`src/rtl/multicycle_sequencer_if.sv`:
```
// multicycle_sequencer_if: instruction handshake, data-memory ack and datapath control bundle
// master: the sequencer (drives instr_ready, controls, busy, retired_count, timeout_err)
// slave:  the instruction source / datapath (drives instr_valid, instr, mem_ack)
interface multicycle_sequencer_if #(
    parameter int CNT_W = 8
);
    logic             instr_valid;
    logic [7:0]       instr;
    logic             instr_ready;
    logic             mem_ack;
    logic             reg_dst;
    logic             reg_write;
    logic             alu_src;
    logic             branch;
    logic             mem_read;
    logic             mem_write;
    logic             mem_to_reg;
    logic [1:0]       alu_op;
    logic             busy;
    logic [CNT_W-1:0] retired_count;
    logic             timeout_err;

    modport master (
        input  instr_valid, instr, mem_ack,
        output instr_ready, reg_dst, reg_write, alu_src, branch, mem_read, mem_write,
               mem_to_reg, alu_op, busy, retired_count, timeout_err
    );

    modport slave (
        output instr_valid, instr, mem_ack,
        input  instr_ready, reg_dst, reg_write, alu_src, branch, mem_read, mem_write,
               mem_to_reg, alu_op, busy, retired_count, timeout_err
    );
endinterface

```
`src/rtl/multicycle_sequencer.sv`:
```
// multicycle_sequencer: DECODE/EXEC/MEM/WB control FSM for the 8-bit, 4-register datapath
// Ports: clk (rising edge), rst_n (synchronous, active-low),
//        bus (multicycle_sequencer_if.master: instr handshake, mem_ack, datapath controls,
//        busy, retired_count, sticky timeout_err)
module multicycle_sequencer #(
    parameter int MEM_TIMEOUT = 16,
    parameter int CNT_W = 8
) (
    input logic clk,
    input logic rst_n,
    multicycle_sequencer_if.master bus
);
    localparam int TW = MEM_TIMEOUT > 1 ? $clog2(MEM_TIMEOUT) : 1;
    localparam logic [TW-1:0] TMO_LAST = TW'(MEM_TIMEOUT > 0 ? MEM_TIMEOUT - 1 : 0);

    typedef enum logic [2:0] {IDLE, DECODE, EXEC, MEM, WB} state_t;
    typedef enum logic [1:0] {OP_ADD, OP_LW, OP_SW, OP_BEQ} op_t;

    state_t           state_q, state_d;
    logic [7:0]       ir_q, ir_d;
    logic [CNT_W-1:0] cnt_q, cnt_d;
    logic [TW-1:0]    tmo_q, tmo_d;
    logic             err_q, err_d;
    logic             retire;
    op_t              op;

    assign op = op_t'(ir_q[7:6]);

    always_comb begin
        state_d = state_q;
        ir_d = ir_q;
        tmo_d = tmo_q;
        err_d = err_q;
        retire = 1'b0;
        case (state_q)
            IDLE: begin
                if (bus.instr_valid) begin
                    ir_d = bus.instr;
                    state_d = DECODE;
                end
            end
            DECODE: state_d = EXEC;
            EXEC: begin
                state_d = op == OP_ADD ? WB : op == OP_BEQ ? IDLE : MEM;
                retire = op == OP_BEQ;
                tmo_d = '0;
            end
            MEM: begin
                // an ack on the last allowed cycle beats the timeout
                if (bus.mem_ack) begin
                    state_d = op == OP_LW ? WB : IDLE;
                    retire = op == OP_SW;
                end else if (MEM_TIMEOUT != 0 && tmo_q == TMO_LAST) begin
                    state_d = IDLE;
                    err_d = 1'b1;
                end else begin
                    tmo_d = tmo_q + 1'b1;
                end
            end
            WB: begin
                state_d = IDLE;
                retire = 1'b1;
            end
            default: state_d = IDLE;
        endcase
        cnt_d = cnt_q + CNT_W'(retire);
    end

    always_ff @(posedge clk) begin
        if (!rst_n) begin
            state_q <= IDLE;
            ir_q <= '0;
            cnt_q <= '0;
            tmo_q <= '0;
            err_q <= 1'b0;
        end else begin
            state_q <= state_d;
            ir_q <= ir_d;
            cnt_q <= cnt_d;
            tmo_q <= tmo_d;
            err_q <= err_d;
        end
    end

    // every output is forced low while reset is held, ahead of the reset edge
    always_comb begin
        bus.instr_ready = 1'b0;
        bus.busy = 1'b0;
        bus.reg_dst = 1'b0;
        bus.reg_write = 1'b0;
        bus.alu_src = 1'b0;
        bus.branch = 1'b0;
        bus.mem_read = 1'b0;
        bus.mem_write = 1'b0;
        bus.mem_to_reg = 1'b0;
        bus.alu_op = 2'b00;
        bus.retired_count = '0;
        bus.timeout_err = 1'b0;
        if (rst_n) begin
            bus.instr_ready = state_q == IDLE;
            bus.busy = state_q != IDLE;
            bus.retired_count = cnt_q;
            bus.timeout_err = err_q;
            case (state_q)
                EXEC: begin
                    bus.alu_src = op == OP_LW || op == OP_SW;
                    bus.branch = op == OP_BEQ;
                    bus.alu_op = op == OP_ADD ? 2'b10 : op == OP_BEQ ? 2'b01 : 2'b00;
                end
                MEM: begin
                    bus.alu_src = 1'b1;
                    bus.mem_read = op == OP_LW;
                    bus.mem_write = op == OP_SW;
                end
                WB: begin
                    bus.reg_write = 1'b1;
                    bus.reg_dst = op == OP_ADD;
                    bus.mem_to_reg = op == OP_LW;
                    bus.alu_src = op == OP_LW;
                end
                default: ;
            endcase
        end
    end
endmodule

```
`src/flat_wrapper.sv`:
```
// flat-port wrapper written by rule: the top's interface ports become plain ports
module multicycle_sequencer_flat 
#(
    parameter int MEM_TIMEOUT = 16,
    parameter int CNT_W = 8
)
  (clk, rst_n, bus_instr_valid, bus_instr, bus_mem_ack, bus_instr_ready, bus_reg_dst, bus_reg_write, bus_alu_src, bus_branch, bus_mem_read, bus_mem_write, bus_mem_to_reg, bus_alu_op, bus_busy, bus_retired_count, bus_timeout_err);
  multicycle_sequencer_if #(.CNT_W(CNT_W)) bus_i ();
  input logic clk;
  input logic rst_n;
  input wire logic [$bits(bus_i.instr_valid)-1:0] bus_instr_valid;
  input wire logic [$bits(bus_i.instr)-1:0] bus_instr;
  input wire logic [$bits(bus_i.mem_ack)-1:0] bus_mem_ack;
  output wire logic [$bits(bus_i.instr_ready)-1:0] bus_instr_ready;
  output wire logic [$bits(bus_i.reg_dst)-1:0] bus_reg_dst;
  output wire logic [$bits(bus_i.reg_write)-1:0] bus_reg_write;
  output wire logic [$bits(bus_i.alu_src)-1:0] bus_alu_src;
  output wire logic [$bits(bus_i.branch)-1:0] bus_branch;
  output wire logic [$bits(bus_i.mem_read)-1:0] bus_mem_read;
  output wire logic [$bits(bus_i.mem_write)-1:0] bus_mem_write;
  output wire logic [$bits(bus_i.mem_to_reg)-1:0] bus_mem_to_reg;
  output wire logic [$bits(bus_i.alu_op)-1:0] bus_alu_op;
  output wire logic [$bits(bus_i.busy)-1:0] bus_busy;
  output wire logic [$bits(bus_i.retired_count)-1:0] bus_retired_count;
  output wire logic [$bits(bus_i.timeout_err)-1:0] bus_timeout_err;
  assign bus_i.instr_valid = bus_instr_valid;
  assign bus_i.instr = bus_instr;
  assign bus_i.mem_ack = bus_mem_ack;
  assign bus_instr_ready = bus_i.instr_ready;
  assign bus_reg_dst = bus_i.reg_dst;
  assign bus_reg_write = bus_i.reg_write;
  assign bus_alu_src = bus_i.alu_src;
  assign bus_branch = bus_i.branch;
  assign bus_mem_read = bus_i.mem_read;
  assign bus_mem_write = bus_i.mem_write;
  assign bus_mem_to_reg = bus_i.mem_to_reg;
  assign bus_alu_op = bus_i.alu_op;
  assign bus_busy = bus_i.busy;
  assign bus_retired_count = bus_i.retired_count;
  assign bus_timeout_err = bus_i.timeout_err;
  multicycle_sequencer #(.MEM_TIMEOUT(MEM_TIMEOUT), .CNT_W(CNT_W)) u_core (.clk(clk), .rst_n(rst_n), .bus(bus_i));
endmodule
```
`config.mk`:
```
export PLATFORM = ihp-sg13g2
export DESIGN_NAME = multicycle_sequencer_flat
export DESIGN_NICKNAME = d
export VERILOG_FILES = /design/src/rtl/multicycle_sequencer_if.sv /design/src/rtl/multicycle_sequencer.sv /design/src/flat_wrapper.sv
export SDC_FILE = /design/constraint.sdc
export NUM_CORES = 1
export LEC_CHECK = 0
export BUFFER_PORTS_ARGS = -buffer_cell sg13g2_buf_4
export CAP_MARGIN = 40
export CORE_MARGIN = 20
export CORE_UTILIZATION = 41
export CTS_BUF_LIST = sg13g2_buf_2
export DETAILED_ROUTE_END_ITERATION = 8
export GPL_ROUTABILITY_DRIVEN = 0
export PLACE_DENSITY = 0.73
export SYNTH_ARGS = -nofsm -noshare
export SYNTH_HDL_FRONTEND = slang
export SYNTH_SLANG_ARGS = --single-unit
```
`constraint.sdc`:
```
create_clock -name clk -period 1.83 [get_ports clk]
set_input_delay 0 -clock clk [delete_from_list [all_inputs] [get_ports clk]]
set_output_delay 0 -clock clk [all_outputs]
set_load 0.01 [all_outputs]
```
# == After elaboration in Yosys (flattened, before gate mapping) ==
# Cells that the tools add are included.
# word_totals
wordCells,63
in_bits,12
output_inout_bits,20
register_bits,24
# op_classes
n_mux,34
bitwise,1
n_eq_ne,12
n_reduce_logical,9
addsub,2
# op_table
op,n
1-bit 2-to-1 mux,18
3-bit 2-to-1 mux,5
3-bit one-hot mux with 4 select lines,1
8-bit by 1-bit adder with 8-bit output,1
2-bit 2-to-1 mux,4
4-bit 2-to-1 mux,2
8-bit 2-to-1 mux,1
4-bit one-hot mux with 2 select lines,1
"3-bit by 2-bit equality test with 1-bit output, second input constant",2
"2-bit != test, second input constant",3
1-bit one-hot mux with 3 select lines,2
3-bit AND reduction,2
"4-bit by 1-bit adder with 4-bit output, second input constant",1
"2-bit equality test, second input constant",2
"4-bit equality test, second input constant",1
2-bit AND reduction,2
"3-bit by 1-bit equality test with 1-bit output, second input constant",1
"3-bit equality test, second input constant",1
3-bit zero test,1
"3-bit by 2-bit != test with 1-bit output, second input constant",1
3-bit nonzero test,1
"2-bit by 1-bit equality test with 1-bit output, second input constant",1
2-bit zero test,1
2-bit nonzero test,1
other kinds (2),2

# == Depth between registers and ports, before layout ==
# Gate-level depths: netlist of the first run.
# depth
depth_word,5
ltp_mapped,7

# == Least setup slack after synthesis of the first run ==
# Ideal clock, no wire load.
# synth_timing
path_kind,reg2reg
start,reg u_core.state_q[2]
end,reg u_core.cnt_q[5]
t_arrival_ns,0.851
slack_ns,0.857
path_stages_with_launch,7
path_buffers,1
period_less_slack_ns,0.973
path_cell_list,dfrbpq_1 -> inv_4 -> nor3_2 -> o21ai_1 -> buf_4 -> nor3_2 -> mux2_1
# synth_between
elab_chain_cells,3
word_cells_on_any_way,5
cone_classes,1 x add/sub; 3 x eq/ne; 1 x mux
# synth_lines
item,line_no,text
start: declaration,multicycle_sequencer.sv:19,"state_t state_q, state_d;"
start signal: assignment,multicycle_sequencer.sv:77,state_q <= state_d;
3-bit equality test or 3-bit by 2-bit equality test with 1-bit output (tied branches),multicycle_sequencer.sv:35,case (state_q)
1-bit one-hot mux with 3 select lines *,multicycle_sequencer.sv:35,
8-bit by 1-bit adder with 8-bit output *,multicycle_sequencer.sv:66,cnt_d = cnt_q + CNT_W'(retire);
end signal: assignment,multicycle_sequencer.sv:79,cnt_q <= cnt_d;
end: declaration,multicycle_sequencer.sv:21,"logic [CNT_W-1:0] cnt_q, cnt_d;"
# Every way passes the cells marked *; elsewhere a longest branch is shown, timed or not.
# A chain may end at the register's enable or synchronous reset.

# == Final worst setup path of the first run ==
# layout_timing
start,reg u_core.state_q[0]
end,reg u_core.cnt_q[4]
# Same word-level chain as after synthesis.

==> impl_metrics.yaml, run 1 <==
power_and_ir_drop:
  clockPowerShare: 0.188
  pwr-share-comb: 0.104
  p_sw_mw: 0.138
  seqPwrFrac: 0.708
  powerDensity_nw_per_um2: 300
  peakVddDrop_mv: 2.29
  swShare: 0.178
  p_int_mw: 0.636
  fin_total_pwr_mw: 0.773
  p_leak_nw: 129
critical_path:
  crit_type: "flip-flop to flip-flop"
  r2r.worst_path.cells: 6
  startpoint_type: "flip-flop"
  r2r_slack_ps: 540
  critPathMaxFanout: 8
  endpoint_kind: "flip-flop"
  cp.arrival_ps: 1360
  rr_startpoint: "u_core.state_q[0]$_SDFFE_PN0P_"
  crit_required_ps: 1900
  reg2reg_to: "u_core.cnt_q[4]$_SDFF_PN0_"
synthesis:
  synthSimpleGateAreaFrac: 0.324
  synth-seq-cells: 18
  ys_seq_area_frac: 0.444
  netlist-cell-type-count: 27
  netlist_area_sq_um: 1980
  ys.warnings.count: 1
  synth_compound_area_frac: 0.131
  synth_xor_area_frac: 0.0146
  syn_avg_cell_area_sq_um: 14.7
  netlist_instances: 135
  synthMuxAreaShare: 0.0183
  synth_comb_area_leader: "simple AND/OR/NAND/NOR gates"
clock_tree:
  htreeDepth: 2
  cts-resized-gates: 0
  clock_latency_ps: 190
  cts_root_buf: "buf_2"
  postCtsHoldBufs: 4
  cts_tree: "built"
  cts_buffers: 5
  clk_path_buf_depth: 2
  cts.sinks: 18
  post-cts-setup-buffers: 0
  clkSlewWorstSetupHoldPaths_ps: 60
min_path:
  min_from: "bus_instr_valid"
  hp-class: "input pin to flip-flop"
  whs_endpoint: "u_core.state_q[0]$_SDFFE_PN0P_"
  hold_depth: 3
timing:
  rsz0062_at_grt: "false"
  worst_pin_slew_ps: 417
  tns_ps: 0
  clock_skew_ps: 5.94
  fin_crit_ps: 1290
  slew_headroom: 0.834
  fin_crit_sh: 0.707
  max_clock_freq_mhz: 773
  hold_violations: 0
  finalMaxSlewViolations: 0
  finalSetupViolCount: 0
  drv_fanout: 0
floorplanning:
  die_h_um: 110
  n_tap_cell: 0
  initial_core_util: 0.447
  num_rows: 17
  ios: 32
  die-area_sq_um: 12000
  core_sq_um: 4440
  die_x_um: 110
cells_and_area:
  syn2layout_area_growth_pct: 29.8
  finalInstanceArea_sq_um: 2580
  diodes: 0
  stdcell_count: 189
  regArea_sq_um: 882
  finalNetCount: 201
  multi_input_area_sq_um: 969
  fill_cells: 253
  fin_util: 0.580
  drive_gt1_frac: 0.190
place:
  dp_cells: 178
  place_hpwl_mm: 2.98
  place_area_sq_um: 2450
  port_buffers: 25
routing:
  post_drt_wl_per_cell_um: 19.8
  num_vias: 1011
  drtIter0Drc: 59
  drt_wl_total_mm: 3.73
  dr.pass1.iters: 4
  drc_errors: 0
  antenna_left: 0
  viasPerCell: 5.35
grt:
  antenna_found_initial: 0
  grt_max_degree: 9
  track_usage: 0.0463
  grt_pass1_vias: 1028
  grt_overflow: 0
  grt_pass1_wl_mm: 6.30
status:
  status: "completed"
flow_run:
  timing.max_cap.violations: 0
-- cell families after synthesis --
| logic type | count (synthesis) |
|---|---|
| AOI/OAI and AO/OA | 28 |
| buffers and inverters | 16 |
| and+or+nand+nor | 68 |
| muxes | 2 |
| DFF | 18 |
| other | 1 |
| xor gates and xnor gates | 2 |
-- worst max-delay path: stages (launching register included) --
cell      delay (ps)
dfrbpq_1         220
buf_1            160
nand2b_1         110
a21oi_2           70
o21ai_1          350
or3_1            190
a21oi_1           70
-- state kept, by name (all words and copies together) (netlist names) --
register and cells:
u_core.cnt_q 8, u_core.err_q 1, u_core.ir_q 2, u_core.state_q 3, u_core.tmo_q 4
-- placed cells by master, fill, tap and decap left out, types with 2 or more instances in the layout --
cell           netlist  layout
nor3_1               6       6
nor3_2               3       3
inv_1                9      11
dfrbpq_1            18      18
or3_1                3       3
xnor2_1              2       2
nor2_1              18      18
nand3b_1             5       5
nand2_1              7       7
or2_1                2       2
a21oi_1             12      12
and4_1               2       2
dlygate4sd3_1        0       4
and2_1               6       6
buf_1                4       7
nand3_1              5       5
mux2_1               2       2
nor4_1               2       2
nor2b_1              2       2
buf_2                0       5
nand2b_1             5       5
o21ai_1             15      15
buf_4                1      25
tiehi                1      18
-- cell type report --
| class | instances | area share |
|---|---|---|
| Inverter | 10 | 0.0232 |
| Sequential cell | 18 | 0.342 |
| Clock buffer | 5 | 0.0176 |
| Tie cell | 18 | 0.0507 |
| Multi-Input combinational cell | 100 | 0.376 |
| Timing Repair Buffer | 36 | 0.186 |
| Clock inverter | 2 | 0.00423 |
-- Yosys cell counts --
master,count,share of area
and4_1,2,0.015
and2_1,6,0.027
nor2b_2,1,0.0064
or2_1,2,0.0091
buf_8,1,0.012
mux2_1,2,0.018
nor2b_1,2,0.0091
buf_1,4,0.015
nand2_1,7,0.026
inv_4,1,0.0055
inv_1,9,0.025
o21ai_1,15,0.069
and3_1,1,0.0064
nor3_2,3,0.025
xnor2_1,2,0.015
nand3b_1,5,0.032
dfrbpq_1,18,0.44
buf_4,1,0.0073
or3_1,3,0.019
nor2_1,18,0.066
nand2b_1,5,0.023
nor3_1,6,0.027
nand3_1,5,0.023
nor4_1,2,0.011
tiehi,1,0.0037
a21oi_2,1,0.0073
a21oi_1,12,0.055
-- metrics by stage --
stage               setup WS [ps]  hold slack, ps
floorplan                     857            77.5
global placement              576             181
detailed placement            567             177
CTS                           537            20.5
global route                  450            14.1
finish                        536            20.0
-- routing by layer --
layer / routed length, um / vias to the layer above / global-route usage / share of wire
Metal1: - / 559 / - / -
Metal2: 2220 / 431 / 0.130 / 0.59
Metal3: 1440 / 21 / 0.0641 / 0.38
Metal4: 79 / 0 / 0 / 0.021
Metal5: 0 / - / 0 / 0
-- power by group through the flow --
| stage | Clock [mW] | Sequential [mW] | Combinational, mW |
|---|---|---|---|
| 2_1_floorplan | 0 | 0.555 | 0.0488 |
| 3_3_place_gp | 0 | 0.556 | 0.0717 |
| 3_5_place_dp | 0 | 0.556 | 0.0736 |
| 4_1_cts | 0.149 | 0.547 | 0.0799 |
| 5_1_grt | 0.170 | 0.547 | 0.0898 |
| 6_report | 0.145 | 0.547 | 0.0805 |
-- worst max path at each step --
stage               slack, ps  depth (start not counted)                           to                           start
floorplan                 860                          6   u_core.cnt_q[5]$_SDFF_PN0_  u_core.state_q[2]$_SDFFE_PN0P_
global placement          580                          6   u_core.cnt_q[5]$_SDFF_PN0_  u_core.state_q[0]$_SDFFE_PN0P_
detailed placement        570                          6   u_core.cnt_q[4]$_SDFF_PN0_  u_core.state_q[0]$_SDFFE_PN0P_
CTS                       540                          6   u_core.cnt_q[4]$_SDFF_PN0_  u_core.state_q[0]$_SDFFE_PN0P_
global route              450                          5  u_core.ir_q[7]$_SDFFE_PN0P_  u_core.state_q[0]$_SDFFE_PN0P_
finish                    540                          6   u_core.cnt_q[4]$_SDFF_PN0_  u_core.state_q[0]$_SDFFE_PN0P_
(Power assumes the default switching activity.)
==> run 2, diff against run 1 <==
- PLACE_DENSITY: 0.73 -> 0.75
- clock period: 1.83 -> 1.07 ns (I/O delays scaled with it)
==> run 2 against run 1 <==
First-iteration DRC count decreased by 19%. Largest power group unchanged. Global-route usage increased by 0.37 points. Critical endpoint is now u_core.cnt_q[7]$_SDFF_PN0_. Final area increased by 5.8%. Largest cell class unchanged.
==> impl_metrics.yaml, run 2 (same netlist as run 1, synthesis figures left out) <==
power_and_ir_drop:
  pwr-share-comb: 0.115
  seqPwrFrac: 0.693
  fin_total_pwr_mw: 1.35
  clockPowerShare: 0.193
  p_leak_nw: 123
  p_int_mw: 1.10
  peakVddDrop_mv: 3.29
  p_sw_mw: 0.255
  powerDensity_nw_per_um2: 495
  swShare: 0.189
timing:
  rsz0062_at_grt: "true"
  hold_violations: 0
  fin_crit_sh: 0.968
  drv_fanout: 0
  worst_pin_slew_ps: 271
  slew_headroom: 0.892
  max_clock_freq_mhz: 966
  finalSetupViolCount: 0
  tns_ps: 0
  holdWs_ps: 48.9
  fin_crit_ps: 1040
  clock_skew_ps: 7.48
  finalMaxSlewViolations: 0
clock_tree:
  cts_buffers: 5
  clock_latency_ps: 200
  cts_tree: "built"
  htreeDepth: 2
  cts.sinks: 18
  clk_path_buf_depth: 2
  clkSlewWorstSetupHoldPaths_ps: 60
  cts_root_buf: "buf_2"
routing:
  antenna_left: 0
  wl_metal4_um: 85
  viasPerCell: 5.34
  drt_wl_total_mm: 4.05
  post_drt_wl_per_cell_um: 20.0
  drc_errors: 0
  metal3_length_mm: 1.72
  num_vias: 1078
  drtIter0Drc: 48
  dr.pass1.iters: 4
  wl_metal2_mm: 2.24
grt:
  antenna_found_initial: 0
  grt_max_degree: 9
  grt_busiest_layer: "Metal2"
  grt_pass1_vias: 1084
  metal2_usage: 0.128
  grt_overflow: 0
  metal4_usage: 0
  grt_use_metal3: 0.0780
  track_usage: 0.0499
  grt_pass1_wl_mm: 6.67
critical_path:
  r2r_slack_ps: 30
  critPathMaxFanout: 4
  endpoint_kind: "flip-flop"
  crit_type: "flip-flop to flip-flop"
  crit_required_ps: 1140
  startpoint_type: "flip-flop"
  cp.arrival_ps: 1110
min_path:
  hp-class: "input pin to flip-flop"
floorplanning:
  n_tap_cell: 0
  ios: 32
  initial_core_util: 0.447
  die_x_um: 110
  num_rows: 17
  die_h_um: 110
  die-area_sq_um: 12000
  core_sq_um: 4440
cells_and_area:
  drive_gt1_frac: 0.248
  reg_top3: "u_core.cnt_q: 8 flops, u_core.tmo_q: 4 flops, u_core.state_q: 3 flops"
  fill_cells: 245
  finalNetCount: 214
  largest_reg_flops: 8
  diodes: 0
  stdcell_count: 202
  regMostFlops: "u_core.cnt_q"
  final_common_cell: "buf_4"
  syn2layout_area_growth_pct: 37.4
  final_cell_mix: "buf_4, tiehi, nor2_1"
place:
  place_hpwl_mm: 3.16
  dp_cells: 185
  port_buffers: 25
status:
  status: "completed"
flow_run:
  timing.max_cap.violations: 0
-- run 2: changes by cell type in the layout (fill, tap and decap cells not counted), moves of 2 or more --
cell,before,now
buf_1,7,15
buf_2,5,9
dfrbpq_1,18,15
dfrbpq_2,0,3
nand2_1,7,5
nand2_2,0,2
nor3_1,6,4
nor3_2,3,5
-- run 2: routing by layer --
| metal | vias up | part of all wire |
|---|---|---|
| Metal1 | 592 | - |
| Metal2 | 460 | 0.55 |
| Metal3 | 26 | 0.43 |
| Metal4 | 0 | 0.021 |
| Metal5 | - | 0 |
-- run 2: final cells by class --
class,count,area (sq um),share of cell area
multi-input combinational,100,1010,0.369
sequential,18,887,0.325
timing repair buffer,49,588,0.216
tie,18,131,0.0479
inverter,10,59.9,0.0220
clock buffer,5,45.4,0.0166
clock inverter,2,10.9,0.00399
-- run 2: critical path: stages (launching register included) --
cell,delay (ps)
dfrbpq_2,230
inv_4,40
nor3_2,130
buf_1,100
buf_1,80
o21ai_1,110
or3_1,160
a21oi_1,70
-- run 2: power by group through the flow --
stage / logic [mW] / registers [mW] / clock network, mW
after floorplan: 0.0834 / 0.949 / 0
after global placement: 0.131 / 0.948 / 0
after detailed placement: 0.134 / 0.949 / 0
after CTS: 0.145 / 0.933 / 0.275
after global routing: 0.172 / 0.934 / 0.303
final: 0.155 / 0.936 / 0.260
-- run 2: final timing paths --
| path | startpoint | to | cells past startpoint |
|---|---|---|---|
| worst max register to register | u_core.state_q[2]$_SDFFE_PN0P_ | u_core.cnt_q[7]$_SDFF_PN0_ | 7 |
| worst max-delay path | u_core.state_q[2]$_SDFFE_PN0P_ | u_core.cnt_q[7]$_SDFF_PN0_ | 7 |
| worst min-delay path | bus_mem_ack | u_core.state_q[2]$_SDFFE_PN0P_ | 5 |
| worst min register to register | u_core.err_q$_SDFFE_PN0P_ | u_core.err_q$_SDFFE_PN0P_ | 2 |
-- run 2: repair_timing --
action | 4_1_cts | 5_1_grt
resized for setup | 4 | 9
endpoints found under the hold margin | 5 | 0
endpoints found under the setup margin | 4 | 19
setup buffers | 0 | 6
hold buffers | 4 | 0
pin swaps | 0 | 4
-- run 2: metrics by stage --
stage / area [sq um] / utilization / setup WS (ps)
CTS: 2650 / 0.596 / 5.00
global placement: 2510 / 0.565 / 67.1
finish: 2730 / 0.614 / 34.5
global route: 2730 / 0.614 / -45.6
floorplan: 2110 / - / 97.5
detailed placement: 2510 / 0.565 / 30.4
==> run 3, diff against run 2 <==
- HOLD_SLACK_MARGIN: default -> 0.05
==> run 3 against run 2 <==
Total power is 0.23% higher. Setup slack hardly changed. Flip-flop and latch count stayed put. Maximum frequency hardly changed. Largest power group unchanged. Critical path depth stayed put. Sequential power hardly changed. Combinational power hardly changed. Core utilization is 0.37 points higher.
==> impl_metrics.yaml, run 3 (same netlist as run 1, synthesis figures left out) <==
timing:
  fin_crit_ps: 1040
  hold_violations: 0
  fin_crit_sh: 0.967
  finalMaxSlewViolations: 0
  rsz0062_at_grt: "true"
  finalSetupViolCount: 0
  max_clock_freq_mhz: 966
  clock_skew_ps: 7.48
  slew_headroom: 0.892
  worst_pin_slew_ps: 271
  drv_fanout: 0
floorplanning:
  initial_core_util: 0.447
  n_tap_cell: 0
  die_h_um: 110
  die-area_sq_um: 12000
  num_rows: 17
  ios: 32
  die_x_um: 110
  core_sq_um: 4440
power_and_ir_drop:
  pwr-share-comb: 0.116
  peakVddDrop_mv: 3.12
  p_sw_mw: 0.257
  powerDensity_nw_per_um2: 494
  p_int_mw: 1.10
  p_leak_nw: 122
  seqPwrFrac: 0.691
  fin_total_pwr_mw: 1.35
  swShare: 0.189
  clockPowerShare: 0.193
cells_and_area:
  regArea_sq_um: 887
  fill_cells: 246
  final_cell_mix: "buf_4, tiehi, nor2_1"
  drive_gt1_frac: 0.246
  reg_top3: "u_core.cnt_q: 8 flops, u_core.tmo_q: 4 flops, u_core.state_q: 3 flops"
  largest_reg_flops: 8
  multi_input_area_sq_um: 1010
  finalNetCount: 215
  syn2layout_area_growth_pct: 38.2
  diodes: 0
  regMostFlops: "u_core.cnt_q"
  final_common_cell: "buf_4"
  finalInstanceArea_sq_um: 2740
critical_path:
  crit_required_ps: 1140
  cp.arrival_ps: 1110
  r2r.worst_path.cells: 7
  rr_startpoint: "u_core.state_q[2]$_SDFFE_PN0P_"
  r2r_slack_ps: 30
  startpoint: "u_core.state_q[2]$_SDFFE_PN0P_"
  reg2reg_to: "u_core.cnt_q[7]$_SDFF_PN0_"
  endpoint_kind: "flip-flop"
  crit_type: "flip-flop to flip-flop"
  cp-endpoint: "u_core.cnt_q[7]$_SDFF_PN0_"
  critPathMaxFanout: 4
  startpoint_type: "flip-flop"
place:
  port_buffers: 25
  place_area_sq_um: 2510
  place_hpwl_mm: 3.16
routing:
  drt_wl_total_mm: 4.08
  dr.pass1.iters: 4
  drtIter0Drc: 46
  viasPerCell: 5.33
  post_drt_wl_per_cell_um: 20.1
  drc_errors: 0
  num_vias: 1083
  antenna_left: 0
clock_tree:
  clock_latency_ps: 200
  clk_path_buf_depth: 2
  clkSlewWorstSetupHoldPaths_ps: 60
  cts_root_buf: "buf_2"
  cts.sinks: 18
  cts_buffers: 5
  cts_tree: "built"
  htreeDepth: 2
flow_run:
  timing.max_cap.violations: 0
grt:
  grt_pass1_vias: 1088
  grt_overflow: 0
  track_usage: 0.0502
  grt_pass1_wl_mm: 6.71
  grt_max_degree: 9
  antenna_found_initial: 0
status:
  status: "completed"
min_path:
  hp-class: "input pin to flip-flop"
==> run 3: cell count changes in the layout (fill, tap and decap cells not counted), sizes merged <==
cell,change
dlygate4sd3,+1
==> run 3: what timing repair did <==
action                                  4_1_cts  5_1_grt
setup buffers                                 0        6
cloned                                        0        0
endpoints found under the hold margin         7        0
endpoints found under the setup margin        4       19
pin swaps                                     0        4
hold buffers                                  5        0
gates resized for setup                       4        9
==> run 3: cell type report <==
class,instances,area share
flip-flops and latches,18,0.323
clock buffers,5,0.0165
repair buffers,50,0.220
multi-input cells,100,0.366
inverters,10,0.0218
tie cells,18,0.0476
clock inverters,2,0.00397
==> run 3: metrics by stage <==
step | hold slack, ps | instances | utilization | worst slack (ps) | TNS (ps)
final | 79.3 | 203 | 0.618 | 34.9 | 0
after global routing | 79.0 | 203 | 0.618 | -45.9 | -196
after CTS | 72.5 | 197 | 0.599 | 5.00 | 0
after detailed placement | 184 | 185 | 0.565 | 30.4 | 0
after global placement | 177 | 185 | 0.565 | 67.1 | 0
after floorplan | 77.5 | 152 | - | 97.5 | 0
==> run 3: worst max-delay path: stages (launching register included) <==
cell and delay [ps]:
dfrbpq_2 230, inv_4 40, nor3_2 130, buf_1 100
buf_1 80, o21ai_1 110, or3_1 160, a21oi_1 70
==> run 3: metal layers <==
layer | global-route usage | vias up | wire [um]
Metal3 | 0.0783 | 25 | 1740
Metal2 | 0.129 | 464 | 2260
Metal5 | 0 | - | 0
Metal4 | 0 | 0 | 85
Metal1 | - | 594 | -
==> run 3: how the worst min path moves through the flow <==
stage / from / end / slack [ps] / cells past startpoint
after detailed placement: rst_n / u_core.cnt_q[6]$_SDFF_PN0_ / 180 / 2
after global routing: rst_n / u_core.cnt_q[5]$_SDFF_PN0_ / 80 / 3
after floorplan: rst_n / bus_retired_count[3] / 80 / 1
after global placement: bus_instr[7] / u_core.ir_q[7]$_SDFFE_PN0P_ / 180 / 3
after CTS: rst_n / u_core.cnt_q[4]$_SDFF_PN0_ / 70 / 3
final: rst_n / u_core.cnt_q[4]$_SDFF_PN0_ / 80 / 3
==> run 3: power groups by stage <==
stage	sequential, mW	combinational (mW)	clock, mW
3_3_place_gp	0.948	0.131	0
6_report	0.936	0.158	0.261
4_1_cts	0.933	0.147	0.275
2_1_floorplan	0.949	0.0834	0
3_5_place_dp	0.949	0.134	0
5_1_grt	0.934	0.175	0.303
